**config.mk**
```make
export PLATFORM = ihp-sg13g2
export DESIGN_NAME = system_state_fsm_flat
export DESIGN_NICKNAME = d
export VERILOG_FILES = /design/src/rtl/system_state_pkg.sv /design/src/rtl/system_state_fsm_if.sv /design/src/rtl/debounce_filter.sv /design/src/rtl/system_state_fsm.sv /design/src/flat_wrapper.sv
export SDC_FILE = /design/constraint.sdc
export NUM_CORES = 1
export LEC_CHECK = 0
export BUFFER_PORTS_ARGS = -buffer_cell sg13g2_buf_1
export CAP_MARGIN = 10
export CORE_MARGIN = 20
export CORE_UTILIZATION = 45
export CTS_BUF_LIST = sg13g2_buf_16
export CTS_CLUSTER_SIZE = 4
export DETAILED_ROUTE_END_ITERATION = 10
export PLACE_DENSITY = 0.69
export SLEW_MARGIN = 5
export SYNTH_ARGS = -nofsm -noshare
export SYNTH_HDL_FRONTEND = slang
export SYNTH_SLANG_ARGS = --single-unit
```
**constraint.sdc**
```tcl
create_clock -name clk -period 0.89 [get_ports clk]
set_input_delay 0.178 -clock clk [delete_from_list [all_inputs] [get_ports clk]]
set_output_delay 0.178 -clock clk [all_outputs]
set_load 0.03 [all_outputs]
```
**src/rtl/system_state_pkg.sv**
```systemverilog
// Shared system-state encodings, also consumed by the LED controller.
package system_state_pkg;

  localparam int unsigned STATE_W = 2;

  typedef enum logic [STATE_W-1:0] {
    ST_IDLE    = 2'b00,
    ST_NORMAL  = 2'b01,
    ST_WARNING = 2'b10,
    ST_FAULT   = 2'b11
  } sys_state_e;

endpackage : system_state_pkg

```
**src/rtl/system_state_fsm_if.sv**
```systemverilog
// Condition/request inputs and status outputs of the supervisory FSM.
interface system_state_fsm_if #(
  parameter int unsigned FAULT_CNT_W = 8
);
  import system_state_pkg::*;

  logic                   enable;
  logic                   warn_cond;
  logic                   fault_cond;
  logic                   fault_clear;
  logic [STATE_W-1:0]     system_state;
  logic                   state_changed;
  logic [FAULT_CNT_W-1:0] fault_count;

  // Condition sources / requesters drive the inputs.
  modport master (
    output enable, warn_cond, fault_cond, fault_clear,
    input  system_state, state_changed, fault_count
  );

  // The FSM consumes the inputs and drives the status.
  modport slave (
    input  enable, warn_cond, fault_cond, fault_clear,
    output system_state, state_changed, fault_count
  );

endinterface : system_state_fsm_if

```
**src/rtl/debounce_filter.sv**
```systemverilog
// Two-flop synchroniser followed by a consecutive-cycle debounce filter.
module debounce_filter #(
  parameter int unsigned DEBOUNCE_CYCLES = 4
) (
  input  logic clk,
  input  logic reset,
  input  logic din_async,
  output logic dout_filt
);

  // Counter only ever holds 0..DEBOUNCE_CYCLES-1.
  localparam int unsigned CNT_W = $clog2(DEBOUNCE_CYCLES);
  localparam logic [CNT_W-1:0] CNT_LAST = CNT_W'(DEBOUNCE_CYCLES - 1);

  logic             sync1_q;
  logic             sync2_q;
  logic             filt_q;
  logic             filt_d;
  logic [CNT_W-1:0] cnt_q;
  logic [CNT_W-1:0] cnt_d;

  // Metastability synchroniser for the asynchronous raw input.
  always_ff @(posedge clk or negedge reset) begin
    if (!reset) begin
      sync1_q <= 1'b0;
      sync2_q <= 1'b0;
    end else begin
      sync1_q <= din_async;
      sync2_q <= sync1_q;
    end
  end

  // Filtered value follows only after DEBOUNCE_CYCLES consecutive disagreements.
  always_comb begin
    filt_d = filt_q;
    cnt_d  = '0;
    if (sync2_q != filt_q) begin
      if (cnt_q == CNT_LAST) begin
        filt_d = ~filt_q;
      end else begin
        cnt_d = cnt_q + CNT_W'(1);
      end
    end
  end

  // Filter state registers.
  always_ff @(posedge clk or negedge reset) begin
    if (!reset) begin
      filt_q <= 1'b0;
      cnt_q  <= '0;
    end else begin
      filt_q <= filt_d;
      cnt_q  <= cnt_d;
    end
  end

  assign dout_filt = filt_q;

endmodule : debounce_filter

```
**src/rtl/system_state_fsm.sv**
```systemverilog
// Supervisory IDLE/NORMAL/WARNING/FAULT sequencer with warning hysteresis
// and a latched fault that needs an explicit clear.
module system_state_fsm
  import system_state_pkg::*;
#(
  parameter int unsigned DEBOUNCE_CYCLES = 4,
  parameter int unsigned RECOVER_CYCLES  = 16,
  parameter int unsigned FAULT_CNT_W     = 8
) (
  input  logic               clk,
  input  logic               reset,
  system_state_fsm_if.slave  bus
);

  localparam int unsigned REC_W = $clog2(RECOVER_CYCLES);
  localparam logic [REC_W-1:0]       REC_LAST = REC_W'(RECOVER_CYCLES - 1);
  localparam logic [FAULT_CNT_W-1:0] FC_MAX   = '1;

  logic                   warn_f;
  logic                   fault_f;
  sys_state_e             state_q;
  sys_state_e             state_d;
  logic [REC_W-1:0]       rec_q;
  logic [REC_W-1:0]       rec_d;
  logic [FAULT_CNT_W-1:0] fc_q;
  logic [FAULT_CNT_W-1:0] fc_d;
  logic                   changed_q;
  logic                   changed_d;

  debounce_filter #(
    .DEBOUNCE_CYCLES (DEBOUNCE_CYCLES)
  ) u_warn_filt (
    .clk       (clk),
    .reset     (reset),
    .din_async (bus.warn_cond),
    .dout_filt (warn_f)
  );

  debounce_filter #(
    .DEBOUNCE_CYCLES (DEBOUNCE_CYCLES)
  ) u_fault_filt (
    .clk       (clk),
    .reset     (reset),
    .din_async (bus.fault_cond),
    .dout_filt (fault_f)
  );

  // Next state, recovery hysteresis and fault-entry counting; fault > !enable > warning.
  always_comb begin
    state_d   = state_q;
    rec_d     = rec_q;
    fc_d      = fc_q;
    changed_d = 1'b0;

    case (state_q)
      ST_IDLE: begin
        if (bus.enable) begin
          state_d = fault_f ? ST_FAULT : ST_NORMAL;
        end
      end
      ST_NORMAL: begin
        if (fault_f) begin
          state_d = ST_FAULT;
        end else if (!bus.enable) begin
          state_d = ST_IDLE;
        end else if (warn_f) begin
          state_d = ST_WARNING;
        end
      end
      ST_WARNING: begin
        if (fault_f) begin
          state_d = ST_FAULT;
        end else if (!bus.enable) begin
          state_d = ST_IDLE;
        end else if (warn_f) begin
          rec_d = '0;
        end else if (rec_q == REC_LAST) begin
          state_d = ST_NORMAL;
        end else begin
          rec_d = rec_q + REC_W'(1);
        end
      end
      ST_FAULT: begin
        // A clear while the fault is still present is dropped, not remembered.
        if (bus.fault_clear && !fault_f) begin
          state_d = ST_IDLE;
        end
      end
      default: begin
        state_d = ST_IDLE;
      end
    endcase

    // Recovery count only lives inside WARNING.
    if (state_d != ST_WARNING) begin
      rec_d = '0;
    end

    if ((state_d == ST_FAULT) && (state_q != ST_FAULT) && (fc_q != FC_MAX)) begin
      fc_d = fc_q + FAULT_CNT_W'(1);
    end

    changed_d = (state_d != state_q);
  end

  // State, counters and registered status outputs.
  always_ff @(posedge clk or negedge reset) begin
    if (!reset) begin
      state_q   <= ST_IDLE;
      rec_q     <= '0;
      fc_q      <= '0;
      changed_q <= 1'b0;
    end else begin
      state_q   <= state_d;
      rec_q     <= rec_d;
      fc_q      <= fc_d;
      changed_q <= changed_d;
    end
  end

  assign bus.system_state  = state_q;
  assign bus.state_changed = changed_q;
  assign bus.fault_count   = fc_q;

endmodule : system_state_fsm

```
**src/flat_wrapper.sv**
```systemverilog
// flat-port wrapper written by rule: the top's interface ports become plain ports
module system_state_fsm_flat import system_state_pkg::*;
#(
  parameter int unsigned DEBOUNCE_CYCLES = 4,
  parameter int unsigned RECOVER_CYCLES  = 16,
  parameter int unsigned FAULT_CNT_W     = 8
)
  (clk, reset, bus_enable, bus_warn_cond, bus_fault_cond, bus_fault_clear, bus_system_state, bus_state_changed, bus_fault_count);
  system_state_fsm_if #(.FAULT_CNT_W(FAULT_CNT_W)) bus_i ();
  input  logic clk;
  input  logic reset;
  input wire logic [$bits(bus_i.enable)-1:0] bus_enable;
  input wire logic [$bits(bus_i.warn_cond)-1:0] bus_warn_cond;
  input wire logic [$bits(bus_i.fault_cond)-1:0] bus_fault_cond;
  input wire logic [$bits(bus_i.fault_clear)-1:0] bus_fault_clear;
  output wire logic [$bits(bus_i.system_state)-1:0] bus_system_state;
  output wire logic [$bits(bus_i.state_changed)-1:0] bus_state_changed;
  output wire logic [$bits(bus_i.fault_count)-1:0] bus_fault_count;
  assign bus_i.enable = bus_enable;
  assign bus_i.warn_cond = bus_warn_cond;
  assign bus_i.fault_cond = bus_fault_cond;
  assign bus_i.fault_clear = bus_fault_clear;
  assign bus_system_state = bus_i.system_state;
  assign bus_state_changed = bus_i.state_changed;
  assign bus_fault_count = bus_i.fault_count;
  system_state_fsm #(.DEBOUNCE_CYCLES(DEBOUNCE_CYCLES), .RECOVER_CYCLES(RECOVER_CYCLES), .FAULT_CNT_W(FAULT_CNT_W)) u_core (.clk(clk), .reset(reset), .bus(bus_i));
endmodule
```
==> flow_summary.ini, run 1 <==
[clock_network]
cts_made_buffers = 5
clock_sinks = 25
clk_latency_ns = 0.13
cts_tree = built
h-tree-depth = 2
cts_hold_buf = 0
cts-root-buf = buf_16
cts.reportedPaths.clkPinSlew_ns = 0.02
cts_buffer_depth = 2

[placement]
gp_congestion = 0.4803
numPortBuffers = 16
place_ws_ns = -0.05332
dp_hpwl_mm = 2.662

[worst_setup_path]
crit_family = simple AND/OR/NAND/NOR gates
start_kind = flip-flop
path_max_fanout = 2
cp-end-kind = flip-flop
cpMaxStageDelayCell = dfrbpq_2
r2r-start = u_core.bus.fault_count[3]
arrival_ns = 0.96
cp_slowest_stage_delay_ns = 0.18
required_ns = 0.91
reg2regPathDepth = 4
cp-startpoint = u_core.bus.fault_count[3]
path_cells = and4_1 -> and4_2 -> and3_1 -> mux2_1
crit_buf_inv = 0
worst-path-stages = 4
crit_type = reg -> reg

[yosys]
yosys.area.top_type = dfrbpq_1
synth_comb_area_leader = simple AND/OR/NAND/NOR gates
syn-num-nets = 119
synth_xor_area_share_pct = 3.970
synthCells = 113
synth_warnings = 1
synth_cell_types = 27
netlist.area_leader.share_pct = 55.84
synth-compound-area-share_pct = 6.693
synthSimpleGateAreaFrac_pct = 22.09
synth_area_per_cell_um2 = 19.41
seq_area_frac_synth_pct = 55.84
synthMuxAreaShare_pct = 6.866
synth_area_um2 = 2194
ys_ff_latch = 25
synth-main-ff-cell = dfrbpq_1
synth.area.top_cells = dfrbpq_1, mux2_1, nor2_1

[cells_and_area]
drive_gt1_share_pct = 15.53
final_common_cell = buf_1
antenna_cells = 0
syn2layout_area_growth_pct = 23.74
most-common-layout-cells = buf_1, dfrbpq_1, nor2_1
final_nets = 166

[grt]
grt.overflow.total = 0
track_usage_pct = 4.174
grt_max_degree = 9
grt_first_pass_wirelength_mm = 5.580
grt_pass1_vias = 925
antenna_found_initial = 0

[floorplan]
tap_cells = 0
die_w_um = 109.8
fp.dieArea_um2 = 12060
row_count = 17
core_um2 = 4473
die_height_um = 109.8
initial_core_util_pct = 49.05
boundaryPins = 17

[timing]
slew_violations = 0
clock_skew_ns = 0.001122
min_period_ns = 0.9418
setup_viol = 4
rsz0062_at_grt = true
slew_headroom_pct = 90.63
post-route-period-util_pct = 105.8
max_freq_mhz = 1062
worstMarginPinSlew_ns = 0.2350
drv_fanout = 0
finalHoldViolCount = 0
setup_slack_ns = -0.05184

[detailed_routing]
drt_wl_total_mm = 3.512
drt-initial-drc-count = 58
ant_nets = 0
first_pass_iters = 4
vias = 911
post_drt_wl_per_cell_um = 21.81
drc = 0
avgViaCountPerCell = 5.658

[hold_path]
whs_path_depth = 1
hold_path_class = in -> reg
hold_path_startpoint = bus_warn_cond

[power_and_ir_drop]
leakagePower_nw = 125.6
p_total_mw = 4.562
power_density_nw_per_um2 = 1681
ir_worst_vdd_mv = 21.32

[outcome]
outcome = complete, but fails checks
violations = setup timing

[job]
maxCapViolCount = 0
==> layer usage <==
layer	wire [um]	GRT usage, %	up-vias
Metal5	0	0	-
Metal4	14	0	0
Metal2	2037	11.14	394
Metal3	1460	6.204	8
Metal1	-	-	509
==> final timing paths <==
check | slack, ns | endpoint
max | -0.05 | u_core.bus.fault_count[6]
min | 0.12 | u_core.u_warn_filt.sync1_q
max reg2reg | -0.05 | u_core.bus.fault_count[6]
min reg2reg | 0.20 | u_core.u_fault_filt.sync2_q
max in group asynchronous | 0.34 | u_core.bus.fault_count[6]
min in group asynchronous | 0.25 | u_core.u_fault_filt.cnt_q[0]
==> cell type report <==
type | instances | area (um^2)
clock buffers | 5 | 226.8
clock inverters | 3 | 16.33
fillers | 237 | 1758
inverters | 4 | 21.77
multi-input cells | 80 | 881.8
flip-flops and latches | 25 | 1236
repair buffers | 44 | 332.0
==> synthesized netlist by cell type, drive strengths merged, types with 3 or more instances <==
library cell	number
and3	3
a21oi	4
inv	4
nand2b	6
buf	4
nor2	10
dfrbpq	25
o21ai	6
nor2b	5
xnor2	5
and4	3
a22oi	4
nand4	4
mux2	6
nand2	9
nand3	4
==> flip-flops by register name, summed over array words and instances (netlist names), 2 cells and up <==
register	count
u_core.bus.fault_count	8
u_core.bus.system_state	2
u_core.rec_q	4
u_core.u_fault_filt.cnt_q	2
u_core.u_warn_filt.cnt_q	2
==> where the power goes <==
group / internal, mW / switching [mW]
combinational: 0.563 / 0.710
clock: 0.828 / 0.334
sequential: 1.99 / 0.133
==> worst reg2reg max path: stages (launching register included) <==
cell and delay (ns):
dfrbpq_2 0.18, and4_1 0.17, and4_2 0.17, and3_1 0.15
mux2_1 0.16
==> repair_timing <==
| action | in CTS | in global routing |
|---|---|---|
| gates resized for setup | 0 | 9 |
| setup endpoints to repair | 4 | 12 |
| pin swaps | 1 | 3 |
| setup buffers | 0 | 2 |
==> per-stage QoR <==
step | TNS (ns) | area, um^2 | cells | hold WS [ns] | util (%)
floorplan | -0.2175 | 2205 | 113 | 0.1836 | -
global placement | -0.06260 | 2435 | 151 | 0.1845 | 54.44
detailed placement | -0.1766 | 2435 | 151 | 0.1894 | 54.44
CTS | -0.1421 | 2678 | 159 | 0.1187 | 59.88
global route | -0.2894 | 2714 | 161 | 0.1195 | 60.69
finish | -0.1449 | 2714 | 161 | 0.1247 | 60.69
==> cell families (layout without fill, tap and decap cells) <==
logic type	after synthesis	in the layout
simple gates	52	52
flops	25	25
compound gates	15	15
buf+inv	8	56
mux	7	7
xor+xnor	6	6
Power figures use the tool's default switching activity.
==> run 2, diff against run 1 <==
BUFFER_PORTS_ARGS = unset   (was -buffer_cell sg13g2_buf_1)
DONT_BUFFER_PORTS = 1   (was unset)
PLACE_DENSITY = unset   (was 0.69)
==> run 2 against run 1 <==
Compared with the run above: the flow still finishes with violations (setup timing); worst hold slack lost 0.053 ns; global-route usage down 0.15 points; flip-flop and latch count is the same; design area down 3.6%; sequential share of layout area increased by 1.8 points; first-iteration DRC count is 29% lower; routed wire length down 4.4%; critical path type unchanged; highest routed layer unchanged.
==> flow_summary.ini, run 2 (synthesis gave the netlist of run 1 again) <==
[worst_setup_path]
cp-end-kind = flip-flop
rrSetupSlack_ns = -0.04
required_ns = 0.91
reg2regPathDepth = 4
path_max_fanout = 2
r2r-start = u_core.bus.fault_count[1]
arrival_ns = 0.94
crit_type = reg -> reg
start_kind = flip-flop
reg2reg_to = u_core.bus.fault_count[6]

[outcome]
violations = setup timing
outcome = complete, but fails checks

[clock_network]
cts_made_buffers = 5
cts_tree = built
cts-root-buf = buf_16
cts_hold_buf = 0
clock_sinks = 25
cts_buffer_depth = 2
cts.reportedPaths.clkPinSlew_ns = 0.02
clk_latency_ns = 0.14
h-tree-depth = 2
cts_setup_buffers = 0

[power_and_ir_drop]
p_sw_share_pct = 25.48
ir_worst_vdd_mv = 15.80
p_comb_share_pct = 26.7
power.internal_mw = 3.420
switchingPower_mw = 1.169
p_clk_share_pct = 25.5
leakagePower_nw = 136.0
power_density_nw_per_um2 = 1754
p_seq_share_pct = 47.9

[floorplan]
row_count = 17
die_height_um = 109.8
fp.dieArea_um2 = 12060
boundaryPins = 17
core_um2 = 4473
tap_cells = 0
initial_core_util_pct = 49.05
die_w_um = 109.8

[job]
maxCapViolCount = 0

[detailed_routing]
drc = 0
avgViaCountPerCell = 6.345
first_pass_iters = 4
vias = 882
drt-initial-drc-count = 41
ant_nets = 0
post_drt_wl_per_cell_um = 24.15
drt_wl_total_mm = 3.357

[timing]
finalHoldViolCount = 0
drv_fanout = 0
setup_viol = 3
max_freq_mhz = 1079
slew_violations = 0
min_period_ns = 0.9267
rsz0062_at_grt = true
setup_slack_ns = -0.03668
slew_headroom_pct = 92.72
worstMarginPinSlew_ns = 0.1826
clock_skew_ns = 0.003664
post-route-period-util_pct = 104.1

[cells_and_area]
final_cells = 139
antenna_cells = 0
nFillCells = 220
syn2layout_area_growth_pct = 19.27
final_common_cell = dfrbpq_1
drive_gt1_share_pct = 22.30
stdcell_area_um2 = 2616
multi_input_area_um2 = 896.3
most-common-layout-cells = dfrbpq_1, buf_1, nor2_1, dfrbpq_2
final_nets = 144
largest_reg_flops = 8
seq_area_um2 = 1239

[grt]
grt_max_degree = 26
grt_pass1_vias = 859
grt.overflow.total = 0
track_usage_pct = 4.021
grt_first_pass_wirelength_mm = 5.306
antenna_found_initial = 0

[placement]
numPortBuffers = 0
placed_area_um2 = 2295
gp_congestion = 0.4803
dp.cells = 131
dp_hpwl_mm = 2.333

[hold_path]
hold_path_startpoint = bus_fault_cond
hold_path_class = in -> reg
worstHoldEndpoint = u_core.u_fault_filt.sync1_q
whs_path_depth = 0
==> run 2: cell types whose count changed in the layout (fill, tap and decap cells not counted) <==
cell / delta
buf_8: +2
nand2_2: +1
nor2_2: +1
and3_1: +1
and3_2: -1
buf_4: +2
buf_2: -2
nor2_1: -1
buf_1: -24
nor3_2: +1
nand2_1: -1
dfrbpq_2: +2
nor3_1: -1
dfrbpq_1: -2
==> run 2: critical path, stage by stage (launching register included) <==
cell	delay, ns
dfrbpq_2	0.18
and4_1	0.16
and4_2	0.17
and3_1	0.13
mux2_1	0.16
==> run 2: area by class of cell <==
class                      count  share of cell area (%)
clock buffer                   5                   8.669
clock inverter                 3                  0.6241
inverter                       4                  0.8322
multi-input combinational     80                   34.26
sequential                    25                   47.37
timing repair buffer          22                   8.252
==> run 2: how the worst max path moves through the flow <==
stage / endpoint / cells past startpoint / slack [ns] / startpoint
3_3_place_gp: u_core.bus.fault_count[6] / 4 / -0.02 / u_core.bus.fault_count[1]
2_1_floorplan: u_core.bus.fault_count[6] / 5 / -0.12 / u_core.bus.system_state[1]
5_1_grt: u_core.bus.fault_count[5] / 5 / -0.08 / u_core.bus.fault_count[0]
6_report: u_core.bus.fault_count[6] / 4 / -0.04 / u_core.bus.fault_count[1]
4_1_cts: u_core.bus.fault_count[5] / 5 / -0.05 / u_core.bus.fault_count[1]
3_5_place_dp: u_core.bus.fault_count[6] / 4 / -0.04 / u_core.bus.fault_count[1]
==> run 2: power by group through the flow <==
| stage | registers, mW | clock network [mW] | logic, mW |
|---|---|---|---|
| after global placement | 2.17 | 0 | 1.07 |
| after global routing | 2.23 | 1.23 | 1.34 |
| after detailed placement | 2.19 | 0 | 1.08 |
| final | 2.20 | 1.17 | 1.22 |
| after CTS | 2.17 | 1.19 | 1.10 |
| after floorplan | 2.33 | 0 | 0.742 |
==> run 2: what timing repair did <==
action,CTS,global route
hold endpoints to repair,0,0
setup endpoints to repair,5,13
gates resized for setup,1,15
pin swaps,0,5
==> run 2: routing by layer <==
layer	share of wire, %	vias to the layer above	routed length, um	track usage [%]
Metal1	-	463	-	-
Metal2	54	404	1820	10.23
Metal3	44	15	1468	6.352
Metal4	2.0	0	68	0
Metal5	0	-	0	0
==> run 2: metrics by stage <==
stage / worst slack, ns / utilization (%) / total power, mW / hold slack [ns] / TNS (ns)
2_1_floorplan: -0.1188 / - / 3.072 / 0.1836 / -0.2175
3_3_place_gp: -0.02369 / 51.32 / 3.237 / 0.1856 / -0.05496
3_5_place_dp: -0.03781 / 51.32 / 3.267 / 0.1845 / -0.1369
4_1_cts: -0.04537 / 56.80 / 4.460 / 0.06317 / -0.1200
5_1_grt: -0.07975 / 58.50 / 4.798 / 0.05941 / -0.3527
6_report: -0.03668 / 58.50 / 4.590 / 0.07126 / -0.07455
==> run 3, diff against run 2 <==
RECOVER_POWER = 100   (was unset)
SLEW_MARGIN = 10   (was 5)
==> run 3 against run 2 <==
Compared with the run above: the run still ends with setup timing unresolved; critical path type unchanged; utilization hardly changed; design area barely moved; maximum frequency unchanged; non-clock buffer count unchanged.
==> flow_summary.ini, run 3 (synthesis gave the netlist of run 1 again) <==
[outcome]
outcome = complete, but fails checks
violations = setup timing

[timing]
drv_fanout = 0
setup_slack_ns = -0.03668
rsz0062_at_grt = true
setup_tns_ns = -0.07455
post-route-period-util_pct = 104.1
slew_headroom_pct = 92.72
setup_viol = 3
worstMarginPinSlew_ns = 0.1826
slew_violations = 0
max_freq_mhz = 1079
finalHoldViolCount = 0
min_period_ns = 0.9267
clock_skew_ns = 0.003664
hold_slack_ns = 0.07126

[placement]
dp_hpwl_mm = 2.333
dp.cells = 131
place_ws_ns = -0.03781
numPortBuffers = 0
gp_congestion = 0.4803

[worst_setup_path]
r2r-start = u_core.bus.fault_count[1]
start_kind = flip-flop
rrSetupSlack_ns = -0.04
crit_type = reg -> reg
required_ns = 0.91
reg2regPathDepth = 4
path_max_fanout = 2
reg2reg_to = u_core.bus.fault_count[6]
arrival_ns = 0.94
cp-end-kind = flip-flop

[power_and_ir_drop]
power_density_nw_per_um2 = 1754
leakagePower_nw = 135.9
ir_worst_vdd_mv = 15.85

[floorplan]
boundaryPins = 17
die_height_um = 109.8
fp.dieArea_um2 = 12060
tap_cells = 0
initial_core_util_pct = 49.05
core_um2 = 4473
die_w_um = 109.8
row_count = 17

[cells_and_area]
antenna_cells = 0
largest_reg_flops = 8
nFillCells = 221
syn2layout_area_growth_pct = 19.19
most-common-layout-cells = dfrbpq_1, buf_1, nor2_1
fin_util_pct = 58.46
final_cells = 139
final_nets = 144
drive_gt1_share_pct = 21.58
final_common_cell = dfrbpq_1

[clock_network]
h-tree-depth = 2
cts.reportedPaths.clkPinSlew_ns = 0.02
clock_sinks = 25
clk_latency_ns = 0.14
cts-root-buf = buf_16
cts_hold_buf = 0
cts_tree = built
cts_made_buffers = 5
cts_buffer_depth = 2

[grt]
grt_first_pass_wirelength_mm = 5.306
grt.overflow.total = 0
grt_max_degree = 26
grt_pass1_vias = 859
antenna_found_initial = 0
track_usage_pct = 4.021

[detailed_routing]
avgViaCountPerCell = 6.345
post_drt_wl_per_cell_um = 24.15
route.metal4.wl_um = 68
first_pass_iters = 4
vias = 882
drt_wl_total_mm = 3.357
metal3_length_mm = 1.468
ant_nets = 0
drc = 0
drt-initial-drc-count = 41
wl_metal2_mm = 1.820

[hold_path]
hold_path_startpoint = bus_fault_cond
whs_path_depth = 0
hold_path_class = in -> reg
worstHoldEndpoint = u_core.u_fault_filt.sync1_q

[job]
maxCapViolCount = 0
[run 3: power by group]
group	internal [mW]	total (mW)	switching, mW
clock network	0.828	1.17	0.340
registers	2.00	2.19	0.193
logic	0.587	1.22	0.636
total	3.42	4.58	1.17
[run 3: worst max-delay path: stages, from the launching register on]
cell and delay [ns]:
dfrbpq_2 0.18, and4_1 0.16, and4_2 0.17, and3_1 0.13, mux2_1 0.16
[run 3: worst max-delay path by stage]
stage                                            to                        from  slack (ns)  cells past startpoint
after CTS                 u_core.bus.fault_count[5]   u_core.bus.fault_count[1]       -0.05                      5
after detailed placement  u_core.bus.fault_count[6]   u_core.bus.fault_count[1]       -0.04                      4
after global routing      u_core.bus.fault_count[5]   u_core.bus.fault_count[0]       -0.08                      5
after global placement    u_core.bus.fault_count[6]   u_core.bus.fault_count[1]       -0.02                      4
after floorplan           u_core.bus.fault_count[6]  u_core.bus.system_state[1]       -0.12                      5
final                     u_core.bus.fault_count[6]   u_core.bus.fault_count[1]       -0.04                      4
[run 3: layout make-up]
type,count,area (um^2),area share [%]
clock buffers,5,226.8,8.675
clock inverters,3,16.33,0.6246
inverters,4,21.77,0.8328
multi-input cells,80,896.3,34.28
flip-flops and latches,25,1237,47.33
repair buffers,22,215.9,8.258
[run 3: through the flow]
| step | instance area (um^2) | power [mW] |
|---|---|---|
| 6_report | 2615 | 4.585 |
| 3_5_place_dp | 2295 | 3.267 |
| 4_1_cts | 2540 | 4.460 |
| 3_3_place_gp | 2295 | 3.237 |
| 5_1_grt | 2615 | 4.793 |
| 2_1_floorplan | 2205 | 3.072 |
[run 3: metal layers]
layer / GRT usage [%] / vias to the layer above / part of all wire (%)
Metal1: - / 463 / -
Metal2: 10.23 / 404 / 54
Metal3: 6.352 / 15 / 44
Metal4: 0 / 0 / 2.0
Metal5: 0 / - / 0
[run 3: repair_timing]
action | CTS | global route
setup buffers | 0 | 0
setup endpoints to repair | 5 | 13
pin swaps | 0 | 5
gates resized for setup | 1 | 15
cloned | 0 | 0
